$ cat config.mk
export PLATFORM = ihp-sg13g2
export DESIGN_NAME = frame_sync_ctrl
export DESIGN_NICKNAME = d
export VERILOG_FILES = /design/src/rtl/frame_sync_pkg.sv /design/src/rtl/frame_sync_ctrl_tick_sync.sv /design/src/rtl/frame_sync_ctrl.sv
export SDC_FILE = /design/constraint.sdc
export NUM_CORES = 1
export LEC_CHECK = 0
export ABC_AREA = 1
export ABC_CLOCK_PERIOD_IN_PS = 1400
export BUFFER_PORTS_ARGS = -buffer_cell sg13g2_buf_1
export CELL_PAD_IN_SITES_DETAIL_PLACEMENT = 1
export CELL_PAD_IN_SITES_GLOBAL_PLACEMENT = 2
export CORE_AREA = 22 22 453 456
export CTS_CLUSTER_SIZE = 4
export DETAILED_ROUTE_END_ITERATION = 6
export DIE_AREA = 0 0 475 478
export PLACE_DENSITY = 0.9
export SYNTH_ARGS = -nofsm -noshare
export SYNTH_HDL_FRONTEND = slang
export SYNTH_SLANG_ARGS = --single-unit
$ cat constraint.sdc
create_clock -name clk -period 1.4 [get_ports clk]
set_input_delay 0.21 -clock clk [delete_from_list [all_inputs] [get_ports clk]]
set_output_delay 0.21 -clock clk [all_outputs]
set_load 0.005 [all_outputs]
$ cat src/rtl/frame_sync_pkg.sv
// Shared state encoding and reset values for the game-to-pixel frame sync.
// Reset constants are sized for the default obstacle/player widths.
package frame_sync_pkg;

   typedef enum logic [2:0] {
      ST_IDLE,
      ST_SETTLE,
      ST_CAPTURE,
      ST_WAIT_VB,
      ST_COPY,
      ST_COMMIT
   } state_e;

   localparam logic [19:0] OBS_X_RST    = {10'd700, 10'd700};
   localparam logic [17:0] OBS_Y_RST    = {9'd500, 9'd500};
   localparam logic [8:0]  PLAYER_Y_RST = 9'd240;
   localparam logic [1:0]  GAMEMODE_RST = 2'd0;

endpackage

$ cat src/rtl/frame_sync_ctrl_tick_sync.sv
// Two-flop synchronizer for the asynchronous game tick plus a rising-edge
// detector producing a single-cycle pulse in the pixel clock domain.
module tick_sync (
   input  logic clk,
   input  logic rst_n,
   input  logic async_in,
   output logic rise
);

   logic meta_q;
   logic sync_q;
   logic prev_q;

   always_ff @(posedge clk or negedge rst_n) begin
      if (!rst_n) begin
         meta_q <= 1'b0;
         sync_q <= 1'b0;
         prev_q <= 1'b0;
      end else begin
         meta_q <= async_in;
         sync_q <= meta_q;
         prev_q <= sync_q;
      end
   end

   assign rise = sync_q & ~prev_q;

endmodule

$ cat src/rtl/frame_sync_ctrl.sv
// Captures game-domain display state once per tick and commits it to the
// pixel-domain display registers only during vertical blanking.
module frame_sync_ctrl
   import frame_sync_pkg::*;
#(
   parameter int N_OBS  = 10,
   parameter int OBS_XW = 20,
   parameter int OBS_YW = 18,
   parameter int PY_W   = 9,
   parameter int SETTLE = 4
) (
   input  logic                    clk,
   input  logic                    rst_n,
   input  logic                    game_tick,
   input  logic                    vblank,
   input  logic [N_OBS*OBS_XW-1:0] obstacle_x_in,
   input  logic [N_OBS*OBS_YW-1:0] obstacle_y_in,
   input  logic [PY_W-1:0]         player_y_in,
   input  logic [1:0]              gamemode_in,
   output logic [N_OBS*OBS_XW-1:0] obstacle_x_out,
   output logic [N_OBS*OBS_YW-1:0] obstacle_y_out,
   output logic [PY_W-1:0]         player_y_out,
   output logic [1:0]              gamemode_out,
   output logic                    swap_pulse,
   output logic                    busy,
   output logic [7:0]              drop_cnt
);

   localparam int IDX_W = (N_OBS > 1) ? $clog2(N_OBS) : 1;
   localparam logic [OBS_XW-1:0] X_RST = OBS_XW'(OBS_X_RST);
   localparam logic [OBS_YW-1:0] Y_RST = OBS_YW'(OBS_Y_RST);
   localparam logic [PY_W-1:0]   P_RST = PY_W'(PLAYER_Y_RST);

   logic tick_rise;

   tick_sync u_tick_sync (
      .clk      (clk),
      .rst_n    (rst_n),
      .async_in (game_tick),
      .rise     (tick_rise)
   );

   state_e             state_q, state_d;
   logic [3:0]         cnt_q, cnt_d;
   logic [IDX_W-1:0]   idx_q, idx_d;
   logic               pend_q, pend_d;
   logic [7:0]         drop_q, drop_d;
   logic               busy_q;

   logic [N_OBS-1:0][OBS_XW-1:0] stg_x_q, out_x_q;
   logic [N_OBS-1:0][OBS_YW-1:0] stg_y_q, out_y_q;
   logic [PY_W-1:0]              stg_py_q, out_py_q;
   logic [1:0]                   stg_gm_q, out_gm_q;

   always_comb begin
      state_d = state_q;
      cnt_d   = cnt_q;
      idx_d   = idx_q;
      pend_d  = pend_q;
      drop_d  = drop_q;
      if (tick_rise && state_q != ST_IDLE) begin
         pend_d = 1'b1;
         if (drop_q != 8'hFF) drop_d = drop_q + 8'd1;
      end
      unique case (state_q)
         ST_IDLE: begin
            if (tick_rise) begin
               state_d = ST_SETTLE;
               cnt_d   = 4'(SETTLE);
            end
         end
         ST_SETTLE: begin
            if (cnt_q == 4'd1) state_d = ST_CAPTURE;
            else               cnt_d   = cnt_q - 4'd1;
         end
         ST_CAPTURE: state_d = ST_WAIT_VB;
         ST_WAIT_VB: begin
            if (vblank) begin
               state_d = ST_COPY;
               idx_d   = '0;
            end
         end
         ST_COPY: begin
            if (idx_q == IDX_W'(N_OBS - 1)) state_d = ST_COMMIT;
            else                            idx_d   = idx_q + IDX_W'(1);
         end
         ST_COMMIT: begin
            // ticks seen during this frame coalesce into one follow-up frame
            pend_d = 1'b0;
            if (pend_q || tick_rise) begin
               state_d = ST_SETTLE;
               cnt_d   = 4'(SETTLE);
            end else begin
               state_d = ST_IDLE;
            end
         end
         default: state_d = ST_IDLE;
      endcase
   end

   always_ff @(posedge clk or negedge rst_n) begin
      if (!rst_n) begin
         state_q <= ST_IDLE;
         cnt_q   <= '0;
         idx_q   <= '0;
         pend_q  <= 1'b0;
         drop_q  <= '0;
         busy_q  <= 1'b0;
      end else begin
         state_q <= state_d;
         cnt_q   <= cnt_d;
         idx_q   <= idx_d;
         pend_q  <= pend_d;
         drop_q  <= drop_d;
         busy_q  <= (state_d != ST_IDLE);
      end
   end

   always_ff @(posedge clk or negedge rst_n) begin
      if (!rst_n) begin
         stg_x_q  <= {N_OBS{X_RST}};
         stg_y_q  <= {N_OBS{Y_RST}};
         stg_py_q <= P_RST;
         stg_gm_q <= GAMEMODE_RST;
         out_x_q  <= {N_OBS{X_RST}};
         out_y_q  <= {N_OBS{Y_RST}};
         out_py_q <= P_RST;
         out_gm_q <= GAMEMODE_RST;
      end else begin
         if (state_q == ST_CAPTURE) begin
            stg_x_q  <= obstacle_x_in;
            stg_y_q  <= obstacle_y_in;
            stg_py_q <= player_y_in;
            stg_gm_q <= gamemode_in;
         end
         if (state_q == ST_COPY) begin
            out_x_q[idx_q] <= stg_x_q[idx_q];
            out_y_q[idx_q] <= stg_y_q[idx_q];
         end
         if (state_q == ST_COMMIT) begin
            out_py_q <= stg_py_q;
            out_gm_q <= stg_gm_q;
         end
      end
   end

   assign obstacle_x_out = out_x_q;
   assign obstacle_y_out = out_y_q;
   assign player_y_out   = out_py_q;
   assign gamemode_out   = out_gm_q;
   assign swap_pulse     = (state_q == ST_COMMIT);
   assign busy           = busy_q;
   assign drop_cnt       = drop_q;

endmodule

==> results of run 1 <==
==> report_power, final <==
| group | switching [mW] | total [mW] | internal (mW) |
|---|---|---|---|
| Combinational | 20.4 | 38.5 | 18.1 |
| Clock | 10.8 | 37.8 | 27.0 |
| Sequential | 4.32 | 47.1 | 42.8 |
==> critical path, cell delays in order (launching register included) <==
cell,delay (ns)
dfrbpq_2,0.23
buf_8,0.10
buf_16,0.08
buf_16,0.07
buf_16,0.07
buf_1,0.06
nand3_1,0.06
nand2_2,0.09
nor2b_2,0.09
nor2b_2,0.05
nor2_2,0.07
nand2_2,0.08
buf_8,0.10
buf_16,0.08
buf_1,0.08
nand2_2,0.03
nand2_2,0.03
==> worst max-delay path by stage <==
| stage | end | slack (ns) | depth (start not counted) |
|---|---|---|---|
| 4_1_cts | obstacle_x_out[82] | -0.03 | 12 |
| 6_report | obstacle_y_out[48] | -0.14 | 16 |
| 3_3_place_gp | obstacle_x_out[165] | -0.20 | 11 |
| 2_1_floorplan | obstacle_y_out[79] | 0.31 | 11 |
| 3_5_place_dp | obstacle_y_out[27] | -0.25 | 15 |
| 5_1_grt | obstacle_y_out[63] | -0.18 | 15 |
==> what timing repair did <==
item | in CTS | in global routing
resized for setup | 216 | 408
setup buffers | 49 | 66
pin swaps | 67 | 107
hold buffers | 393 | 0
setup endpoints to repair | 495 | 548
gates cloned | 0 | 0
hold endpoints to repair | 393 | 0
==> metrics by stage <==
step           utilization, %  worst slack, ns  std cells  total power, mW
6_report                 54.7           -0.136       6063              123
5_1_grt                  54.7           -0.185       6062              127
4_1_cts                  53.2          -0.0291       6001              117
3_5_place_dp             42.5           -0.254       5303             76.3
3_3_place_gp             42.5           -0.199       5300             75.4
2_1_floorplan               -            0.313       4050             59.4
==> flip-flops by register name, summed over array words and instances (netlist names), 3 cells and up <==
register        count
obstacle_x_out    200
stg_x_q           200
stg_y_q           180
idx_q               4
stg_py_q            9
obstacle_y_out    180
state_q             3
drop_cnt            8
cnt_q               4
player_y_out        9
==> area by class of cell <==
| class | count | area [µm²] |
|---|---|---|
| Clock inverter | 1 | 7.26 |
| Clock buffer | 261 | 11800 |
| Multi-Input combinational cell | 2618 | 23600 |
| Sequential cell | 806 | 39500 |
| Antenna cell | 1 | 5.44 |
| Inverter | 325 | 1860 |
| Timing Repair Buffer | 2051 | 24700 |
| Fill cell | 11784 | 84000 |
==> layout by cell type (no fill, tap or decap), drive strengths merged <==
master and n:
nand4 1, buf 1919, xnor2 4, o21ai 262, xor2 3, dlygate4sd3 393
nor2 239, dfrbpq 806, nand3 360, nor2b 44, and3 1, mux2 124
inv 326, nand2b 99, nand2 1328, a21oi 122, antennanp 1, nor3 31
==> synth_stat cells, types with 42 or more instances <==
cell type	count	area share [%]
nand2_1	1317	14
dfrbpq_1	806	58
nand3_1	360	4.8
inv_1	306	2.4
o21ai_1	262	3.5
nor2_1	227	2.4
buf_4	139	3.0
mux2_1	124	3.3
a21oi_1	104	1.4
nand2b_1	98	1.3
buf_8	78	2.7
buf_2	75	1.0
nor2b_1	42	0.56
==> cells by family (layout without fill, tap and decap cells) <==
group,Yosys count,count (layout)
simple gates,2103,2103
flops,806,806
buf+inv,626,2638
compound gates,384,384
mux,124,124
xor+xnor,7,7
other cells,0,1
==> metal layers <==
| metal | GRT usage [%] | vias to the layer above | wire [µm] |
|---|---|---|---|
| Metal5 | 0.0195 | - | 226 |
| Metal4 | 2.77 | 35 | 25700 |
| Metal3 | 21.9 | 2103 | 113000 |
| Metal2 | 38.2 | 19808 | 143000 |
| Metal1 | - | 17480 | - |
==> metrics.md, run 1 <==
| Metric | Value |
|---|---|
| Syn Std Cell Area | 68,200 µm² |
| Final Hold Viols | 0 |
| Mux share of post-synthesis cell area | 3.30% |
| Main combinational cell family by area after synthesis | simple AND/OR/NAND/NOR gates |
| Post-synthesis cell type count | 28 |
| Core ar. | 186,000 µm² |
| Reg2Reg Setup Slack | -0.14 ns |
| Slack of the critical path | -0.136 ns |
| GRT Total Usage | 15.3% |
| Worst Path Required | 1.72 ns |
| Setup TNS | -5.95 ns |
| Max FO, Critical Path | 8 |
| Clk root buf | buf_16 |
| Initial antenna violation count | 0 |
| Finished Cell Area | 102,000 µm² |
| Syn_area_per_cell | 16.8 µm² |
| CTS tree | built |
| RSZ-0062 raised after global routing | true |
| DP Wirelength | 183,000 µm |
| Worst-Margin Slew | 0.294 ns |
| FF-to-FF Start | idx_q[1] |
| Tap Cells | 0 |
| H-Tree Depth | 5 |
| Layout net count | 6,448 |
| Peak Freq | 651 MHz |
| Post-synthesis simple-gate area fraction | 24.0% |
| Power per Cell Area | 1220 nW/µm² |
| Worst setup EP type | flip-flop |
| CP startpoint kind | flip-flop |
| Xor/xnor share of the synthesized area | 0.149% |
| Period utilisation layout | 110% |
| Failing checks | max-fanout violations, negative setup slack |
| Hold Crit Class | input pin to asynchronous set/reset pin |
| Smallest hold slack | 0.208 ns |
| Rel. slew slack | 88.3% |
| Clock buffer count from CTS | 251 |
| CTS sink cnt | 806 |
| Setup-failing EPs final | 151 |
| Via-per-instance ratio | 6.50 |
| VDD IR-drop max | 38.3 mV |
| Grt ovf | 0 |
| DRC | 0 |
| Routed vias | 39,426 |
| Number of antenna-violating nets in the routed design | 0 |
| Status | finished, violations left |
| WL final | 281,000 µm |
| DR WL/cell | 46.4 µm |
| Worst Path Arrival | 1.86 ns |
| Ys Warns | 1 |
| Vias in the first global route | 39,270 |
| Iter 0 DRT Violations | 3,109 |
| Final Wtd Congestion | 0.614 |
| Post-synthesis compound-gate area fraction | 5.25% |
| Number of synthesized register bits | 806 |
| # IOs | 796 |
| P&R area growth vs syn | 48.8% |
| Sequential-to-total area share from yosys stat | 57.9% |
| Clock Pin Slew Worst Setup and Hold Paths | 0.03 ns |
| Crit Path Class | flip-flop to flip-flop |
| CTS Buffer Depth | 4 |
| Die Y | 478 µm |
| Number of slew-limit violations in the final report | 0 |
| Critical path startpoint | idx_q[1] |
| Synth Net Count | 4,445 |
| Max-fanout violation count | 1 |
| Starting Density | 36.8% |
| Die width | 475 µm |
| Largest net degree at the start of global routing | 17 |
| Dpl cell area | 78,800 µm² |
| Die area | 227,000 µm² |
| Most used DFF post-synth | dfrbpq_1 |
| Clock skew | 0.0385 ns |
| Crit Reg-Reg Endpoint | obstacle_y_out[48] |
| Leak | 5610 nW |
| Max Cap Viol | 0 |
| Share of cells above drive strength 1 | 20.0% |
| Num rows | 114 |
| First-pass GRT wire length | 378,000 µm |
| Cells after Synth | 4,050 |
| Worst-Skew Late Latency | 0.45 ns |
| Worst reg2reg path depth | 16 |
| Pre-antenna DRT Iters | 7 |
| Min Tclk post-route | 1.54 ns |
| # port buffers | 795 |
Note: power is estimated with default switching activity, not from simulation.
==> inputs of run 2 (changes only) <==
Settings changed: GPL_TIMING_DRIVEN from default to 0.
==> run 2 against run 1 <==
Compared with the run above: the run still ends with max-fanout violations, negative setup slack unresolved; clock skew shrank 0.011 ns; die area is the same; sequential share of layout area shrank 2.7 points; sequential power shrank 1%; register-to-register slack lost 0.17 ns; wire length grew 17%; first-iteration DRC count grew 26%; hold slack lost 0.0011 ns.
==> metrics.md, run 2 (synthesized netlist as in run 1, its figures left out) <==
| Metric | Value |
|---|---|
| Worst-Skew Late Latency | 0.45 ns (about the same) |
| CTS Buffer Depth | 4 (unchanged) |
| Reg area | 39,500 µm² (about the same) |
| Clock skew | 0.0277 ns (-0.0108 ns) |
| H-Tree Depth | 5 (unchanged) |
| Num rows | 114 (unchanged) |
| CTS sink cnt | 806 (unchanged) |
| Tap Cells | 0 (unchanged) |
| P&R area growth vs syn | 60.1% |
| Final Wtd Congestion | 0.591 (-3.7%) |
| Non-Filler Instances | 6,132 (+1.1%) |
| RSZ-0062 raised after global routing | true |
| Initial antenna violation count | 6 (+6) |
| Period utilisation layout | 122% (+12 points) |
| Layout net count | 6,513 (+1.0%) |
| Crit Reg-Reg Endpoint | obstacle_x_out[41] |
| Failing checks | max-fanout violations, negative setup slack |
| Slack of the critical path | -0.303 ns (-0.166 ns) |
| Via-per-instance ratio | 6.84 (+5.2%) |
| CP startpoint kind | flip-flop |
| Placed cell count | 5,263 (-0.75%) |
| Core ar. | 186,000 µm² (unchanged) |
| Min-delay src | u_tick_sync.sync_q |
| Largest net degree at the start of global routing | 17 (unchanged) |
| Dpl cell area | 77,000 µm² (-2.3%) |
| Filler Cell Count | 11,191 (-5.0%) |
| Max Cap Viol | 0 (unchanged) |
| Max FO, Critical Path | 8 (unchanged) |
| Reg2Reg Setup Slack | -0.30 ns (-0.17 ns) |
| Crit Path Class | flip-flop to flip-flop |
| Die area | 227,000 µm² (unchanged) |
| Final Hold Viols | 0 (unchanged) |
| Commonest non-fill, non-tap cells in the layout | buf_1, nand2_1, dfrbpq_1 |
| Power per Cell Area | 1230 nW/µm² (+1.6%) |
| Worst-Margin Slew | 0.366 ns (+0.0722 ns) |
| Vias in the first global route | 40,394 (+2.9%) |
| Peak Freq | 587 MHz (-9.8%) |
| Setup-failing EPs final | 400 (+160%) |
| Iter 0 DRT Violations | 3,910 (+26%) |
| Number of slew-limit violations in the final report | 0 (unchanged) |
| Die Y | 478 µm (unchanged) |
| Die width | 475 µm (unchanged) |
| Hold EP | u_tick_sync.prev_q |
| Clk root buf | buf_16 |
| Hold Crit Depth | 0 |
| # port buffers | 795 (unchanged) |
| WL final | 328,000 µm (+17%) |
| Routed vias | 41,949 (+6.4%) |
| # IOs | 796 (unchanged) |
| Commonest non-fill, non-tap cell in the layout | buf_1 |
| Worst reg2reg path depth | 15 (-1) |
| First-pass GRT wire length | 417,000 µm (+10%) |
| GRT Total Usage | 17.2% (+2.0 points) |
| Clock buffer count from CTS | 251 (unchanged) |
| Status | finished, violations left |
| Finished Cell Area | 109,000 µm² (+7.6%) |
| DRC | 0 (unchanged) |
| Grt ovf | 0 (unchanged) |
| Multi-input gate area | 24,300 µm² (+3.1%) |
| Hold Crit Class | flip-flop to flip-flop |
| Smallest hold slack | 0.207 ns (-0.00106 ns) |
| DP Wirelength | 214,000 µm (+17%) |
| Pre-antenna DRT Iters | 6 (-1) |
| Worst setup EP type | flip-flop |
| Starting Density | 36.8% (unchanged) |
| Clock Pin Slew Worst Setup and Hold Paths | 0.02 ns (about the same) |
| DR WL/cell | 53.5 µm (+15%) |
| Worst Path Arrival | 2.01 ns (+0.15 ns) |
| Min Tclk post-route | 1.70 ns (+0.166 ns) |
| Max-fanout violation count | 1 (unchanged) |
| FF-to-FF Start | idx_q[1] |
| Share of cells above drive strength 1 | 25.5% (+5.5 points) |
| VDD IR-drop max | 55.7 mV (+45%) |
| Rel. slew slack | 85.4% (-2.9 points) |
| Leak | 5350 nW (-4.6%) |
| Number of antenna-violating nets in the routed design | 0 (unchanged) |
| Worst Path Required | 1.71 ns (about the same) |
| Setup TNS | -63.20 ns (-57.25 ns) |
| CTS tree | built |
[run 2: where the power goes]
group	internal, mW	switching [mW]	total (mW)
Sequential	42.8	3.83	46.6
Combinational	25.0	25.3	50.3
Clock	27.0	11.0	38.0
Total	94.8	40.1	135
[run 2: critical path, stage by stage (launching register included)]
cell	delay [ns]
dfrbpq_2	0.24
buf_1	0.11
nor2_2	0.05
buf_8	0.09
buf_16	0.09
buf_16	0.08
buf_1	0.09
nand2_1	0.05
nand2_1	0.08
nor2b_1	0.16
nor2b_1	0.08
nor2_2	0.08
nand2_2	0.15
buf_8	0.15
nand2_2	0.04
nand2_2	0.04
[run 2: layer usage]
layer	wire, µm	track usage, %	vias to the layer above
Metal3	132000	25.4	2937
Metal1	-	-	17664
Metal2	156000	42.1	21215
Metal5	1500	0.144	-
Metal4	38000	3.16	133
[run 2: cell type report]
| cell class | count | share of cell area (%) |
|---|---|---|
| plain buffers | 265 | 5.59 |
| multi-input cells | 2618 | 22.3 |
| clock inverters | 1 | 0.00664 |
| flip-flops and latches | 806 | 36.2 |
| inverters | 325 | 1.74 |
| diodes | 5 | 0.0249 |
| repair buffers | 1851 | 23.4 |
| clock buffers | 261 | 10.8 |
[run 2: worst max path at each step]
stage / start / slack, ns / end / depth (start not counted)
2_1_floorplan: idx_q[0] / 0.31 / obstacle_y_out[79] / 11
3_3_place_gp: rst_n / -19.16 / obstacle_y_out[82] / 1
3_5_place_dp: idx_q[2] / -1.53 / obstacle_x_out[9] / 15
4_1_cts: idx_q[1] / -0.22 / obstacle_x_out[163] / 15
5_1_grt: idx_q[1] / -0.37 / obstacle_x_out[149] / 13
6_report: idx_q[1] / -0.30 / obstacle_x_out[41] / 15
[run 2: timing repair]
| item | in CTS | in global routing |
|---|---|---|
| gates resized for setup | 1372 | 400 |
| pin swaps | 249 | 239 |
| setup buffers | 166 | 102 |
| endpoints found under the setup margin | 774 | 767 |
| endpoints found under the hold margin | 394 | 0 |
| hold buffers | 393 | 0 |
| cloned | 0 | 0 |
[run 2: per-stage QoR]
stage	util [%]	worst slack, ns	total power, mW
global placement	39.9	-19.16	72.1
detailed placement	41.5	-1.53	73.8
global route	58.9	-0.375	138
CTS	57.1	-0.218	128
floorplan	-	0.313	59.4
finish	58.9	-0.303	135
==> inputs of run 3 (changes only) <==
Settings changed: MAX_ROUTING_LAYER from default to Metal4, PLACE_DENSITY 0.9 to 0.87.
==> run 3 against run 2 <==
Compared with the run above: cell area is 0.64% lower; clock skew fell by 0.0055 ns; largest cell class unchanged; critical path depth down 1; global-route usage increased by 5.7 points; clock power about the same; the flow still finishes with violations (max-fanout violations, negative setup slack); sequential power is essentially flat; via count is 2.4% lower; combinational power fell by 1%.
==> metrics.md, run 3 (synthesized netlist as in run 1, its figures left out) <==
| Metric | Value |
|---|---|
| Status | finished, violations left |
| Failing checks | max-fanout violations, negative setup slack |
| Worst Path Required | 1.71 ns (about the same) |
| Slack of the critical path | -0.278 ns (+0.0246 ns) |
| Power per Cell Area | 1230 nW/µm² (about the same) |
| Period utilisation layout | 120% (-1.8 points) |
| Routed vias | 40,942 (-2.4%) |
| Largest net degree at the start of global routing | 17 (unchanged) |
| Int Pwr | 94.4 mW (-0.36%) |
| H-Tree Depth | 5 (unchanged) |
| Die width | 475 µm (unchanged) |
| Worst Path Arrival | 1.99 ns (-0.02 ns) |
| CP startpoint kind | flip-flop |
| CTS Buffer Depth | 4 (unchanged) |
| Post-placement worst setup slack | -1.52 ns (+0.00637 ns) |
| Max FO, Critical Path | 8 (unchanged) |
| Min Tclk post-route | 1.68 ns (-0.0246 ns) |
| FF-to-FF Start | idx_q[0] |
| Tot Pwr | 134 mW (-0.62%) |
| Worst-Margin Slew | 0.320 ns (-0.0461 ns) |
| # port buffers | 795 (unchanged) |
| Core ar. | 186,000 µm² (unchanged) |
| Clk root buf | buf_16 |
| Number of antenna-violating nets in the routed design | 0 (unchanged) |
| Tap Cells | 0 (unchanged) |
| Clk pwr share | 28.3% (about the same) |
| Net Sw Power | 39.6 mW (-1.2%) |
| Via-per-instance ratio | 6.69 (-2.2%) |
| Final Hold Viols | 0 (unchanged) |
| First-pass GRT wire length | 405,000 µm (-2.7%) |
| Reg power frac | 34.6% (about the same) |
| Number of slew-limit violations in the final report | 0 (unchanged) |
| Clock buffer count from CTS | 251 (unchanged) |
| Combinational power share | 37.1% (-0.2 points) |
| Sw Ratio | 29.6% (-0.18 points) |
| P&R area growth vs syn | 59.1% |
| Vias in the first global route | 40,011 (-0.95%) |
| Finished Cell Area | 109,000 µm² (-0.64%) |
| Starting Density | 36.8% (unchanged) |
| Worst-Skew Late Latency | 0.44 ns (about the same) |
| Finished Core Util | 58.5% (-0.38 points) |
| Clock skew | 0.0222 ns (-0.00547 ns) |
| Pre-antenna DRT Iters | 5 (-1) |
| Dpl cell area | 77,000 µm² (about the same) |
| Num rows | 114 (unchanged) |
| CTS sink cnt | 806 (unchanged) |
| Share of cells above drive strength 1 | 25.2% (-0.32 points) |
| DR WL/cell | 52.2 µm (-2.3%) |
| DRC | 0 (unchanged) |
| Max Cap Viol | 0 (unchanged) |
| Grt ovf | 0 (unchanged) |
| Clock Pin Slew Worst Setup and Hold Paths | 0.02 ns (about the same) |
| Initial antenna violation count | 5 (-1) |
| Final Wtd Congestion | 0.742 (+26%) |
| Die area | 227,000 µm² (unchanged) |
| Layout net count | 6,500 (-0.20%) |
| CTS tree | built |
| Commonest non-fill, non-tap cells in the layout | buf_1, nand2_1, dfrbpq_1 |
| Worst setup EP type | flip-flop |
| RSZ-0062 raised after global routing | true |
| Commonest non-fill, non-tap cell in the layout | buf_1 |
| Min-delay src | u_tick_sync.meta_q |
| Critical path startpoint | idx_q[0] |
| Hold Crit Class | flip-flop to flip-flop |
| Leak | 5370 nW (+0.39%) |
| Crit Path Class | flip-flop to flip-flop |
| Setup-failing EPs final | 589 (+47%) |
| VDD IR-drop max | 31.8 mV (-43%) |
| Die Y | 478 µm (unchanged) |
| WL final | 320,000 µm (-2.6%) |
| GRT Total Usage | 23.0% (+5.7 points) |
| # IOs | 796 (unchanged) |
| Peak Freq | 596 MHz (+1.5%) |
| Iter 0 DRT Violations | 3,932 (+0.56%) |
| DP Wirelength | 213,000 µm (-0.19%) |
| Max-fanout violation count | 1 (unchanged) |
| Rel. slew slack | 87.2% (+1.8 points) |
-- run 3: changes by cell type in the layout (fill, tap and decap cells not counted), moves of 19 or more --
cell | before | now
buf_8 | 274 | 295
buf_2 | 104 | 123
buf_16 | 450 | 428
nand2_1 | 951 | 983
buf_1 | 1040 | 1015
nand2_2 | 377 | 345
-- run 3: what timing repair did --
item	4_1_cts	5_1_grt
setup endpoints to repair	873	792
hold buffers	393	0
resized for setup	1083	612
pin swaps	217	232
endpoints found under the hold margin	393	0
setup buffers	139	89
-- run 3: metrics by stage --
stage	TNS, ns	instances	hold slack [ns]
after floorplan	0	4050	0.184
after global placement	-	4845	0.186
after detailed placement	-902.72	5261	0.185
after CTS	-63.07	6041	0.168
after global routing	-112.11	6117	0.201
final	-64.18	6117	0.195
-- run 3: path summary, 6_finish.rpt --
check	endpoint	slack (ns)	cells past startpoint
hold reg to reg	u_tick_sync.sync_q	0.19	0
setup reg to reg	obstacle_x_out[6]	-0.28	14
min in group asynchronous	gamemode_out[1]	0.58	4
setup / recovery	obstacle_x_out[6]	-0.28	14
hold / removal	u_tick_sync.sync_q	0.19	0
max in group asynchronous	stg_x_q[4]	-0.09	7
-- run 3: layout make-up --
type                            count  area [µm²]
Antenna cell                        3        16.3
Buffer                            276        6160
Clock buffer                      261       11800
Clock inverter                      1        7.26
Fill cell                       11291       77000
Inverter                          325        1910
Multi-Input combinational cell   2618       24200
Sequential cell                   806       39500
Timing Repair Buffer             1827       24900
-- run 3: power groups by stage --
| stage | combinational, mW | clock [mW] | sequential (mW) |
|---|---|---|---|
| after floorplan | 14.7 | 0 | 44.8 |
| final | 49.7 | 37.9 | 46.4 |
| after detailed placement | 28.2 | 0 | 45.6 |
| after global placement | 25.1 | 0 | 47.1 |
| after global routing | 51.7 | 38.7 | 46.8 |
| after CTS | 40.7 | 37.0 | 45.6 |
-- run 3: layer usage --
metal	vias to the layer above	track usage, %	wire length, µm
Metal5	-	-	0
Metal4	0	3.16	30100
Metal3	2488	25.5	132000
Metal2	20869	39.7	157000
Metal1	17585	-	-
-- run 3: critical path: stages, from the launching register on --
cell      delay [ns]
dfrbpq_2        0.20
buf_16          0.09
nor2_2          0.06
buf_8           0.10
buf_16          0.09
nand2_2         0.11
buf_8           0.12
buf_1           0.14
nor2_1          0.14
a21oi_1         0.10
nand2_2         0.11
buf_8           0.11
buf_16          0.09
nand2_2         0.05
nand2_2         0.03
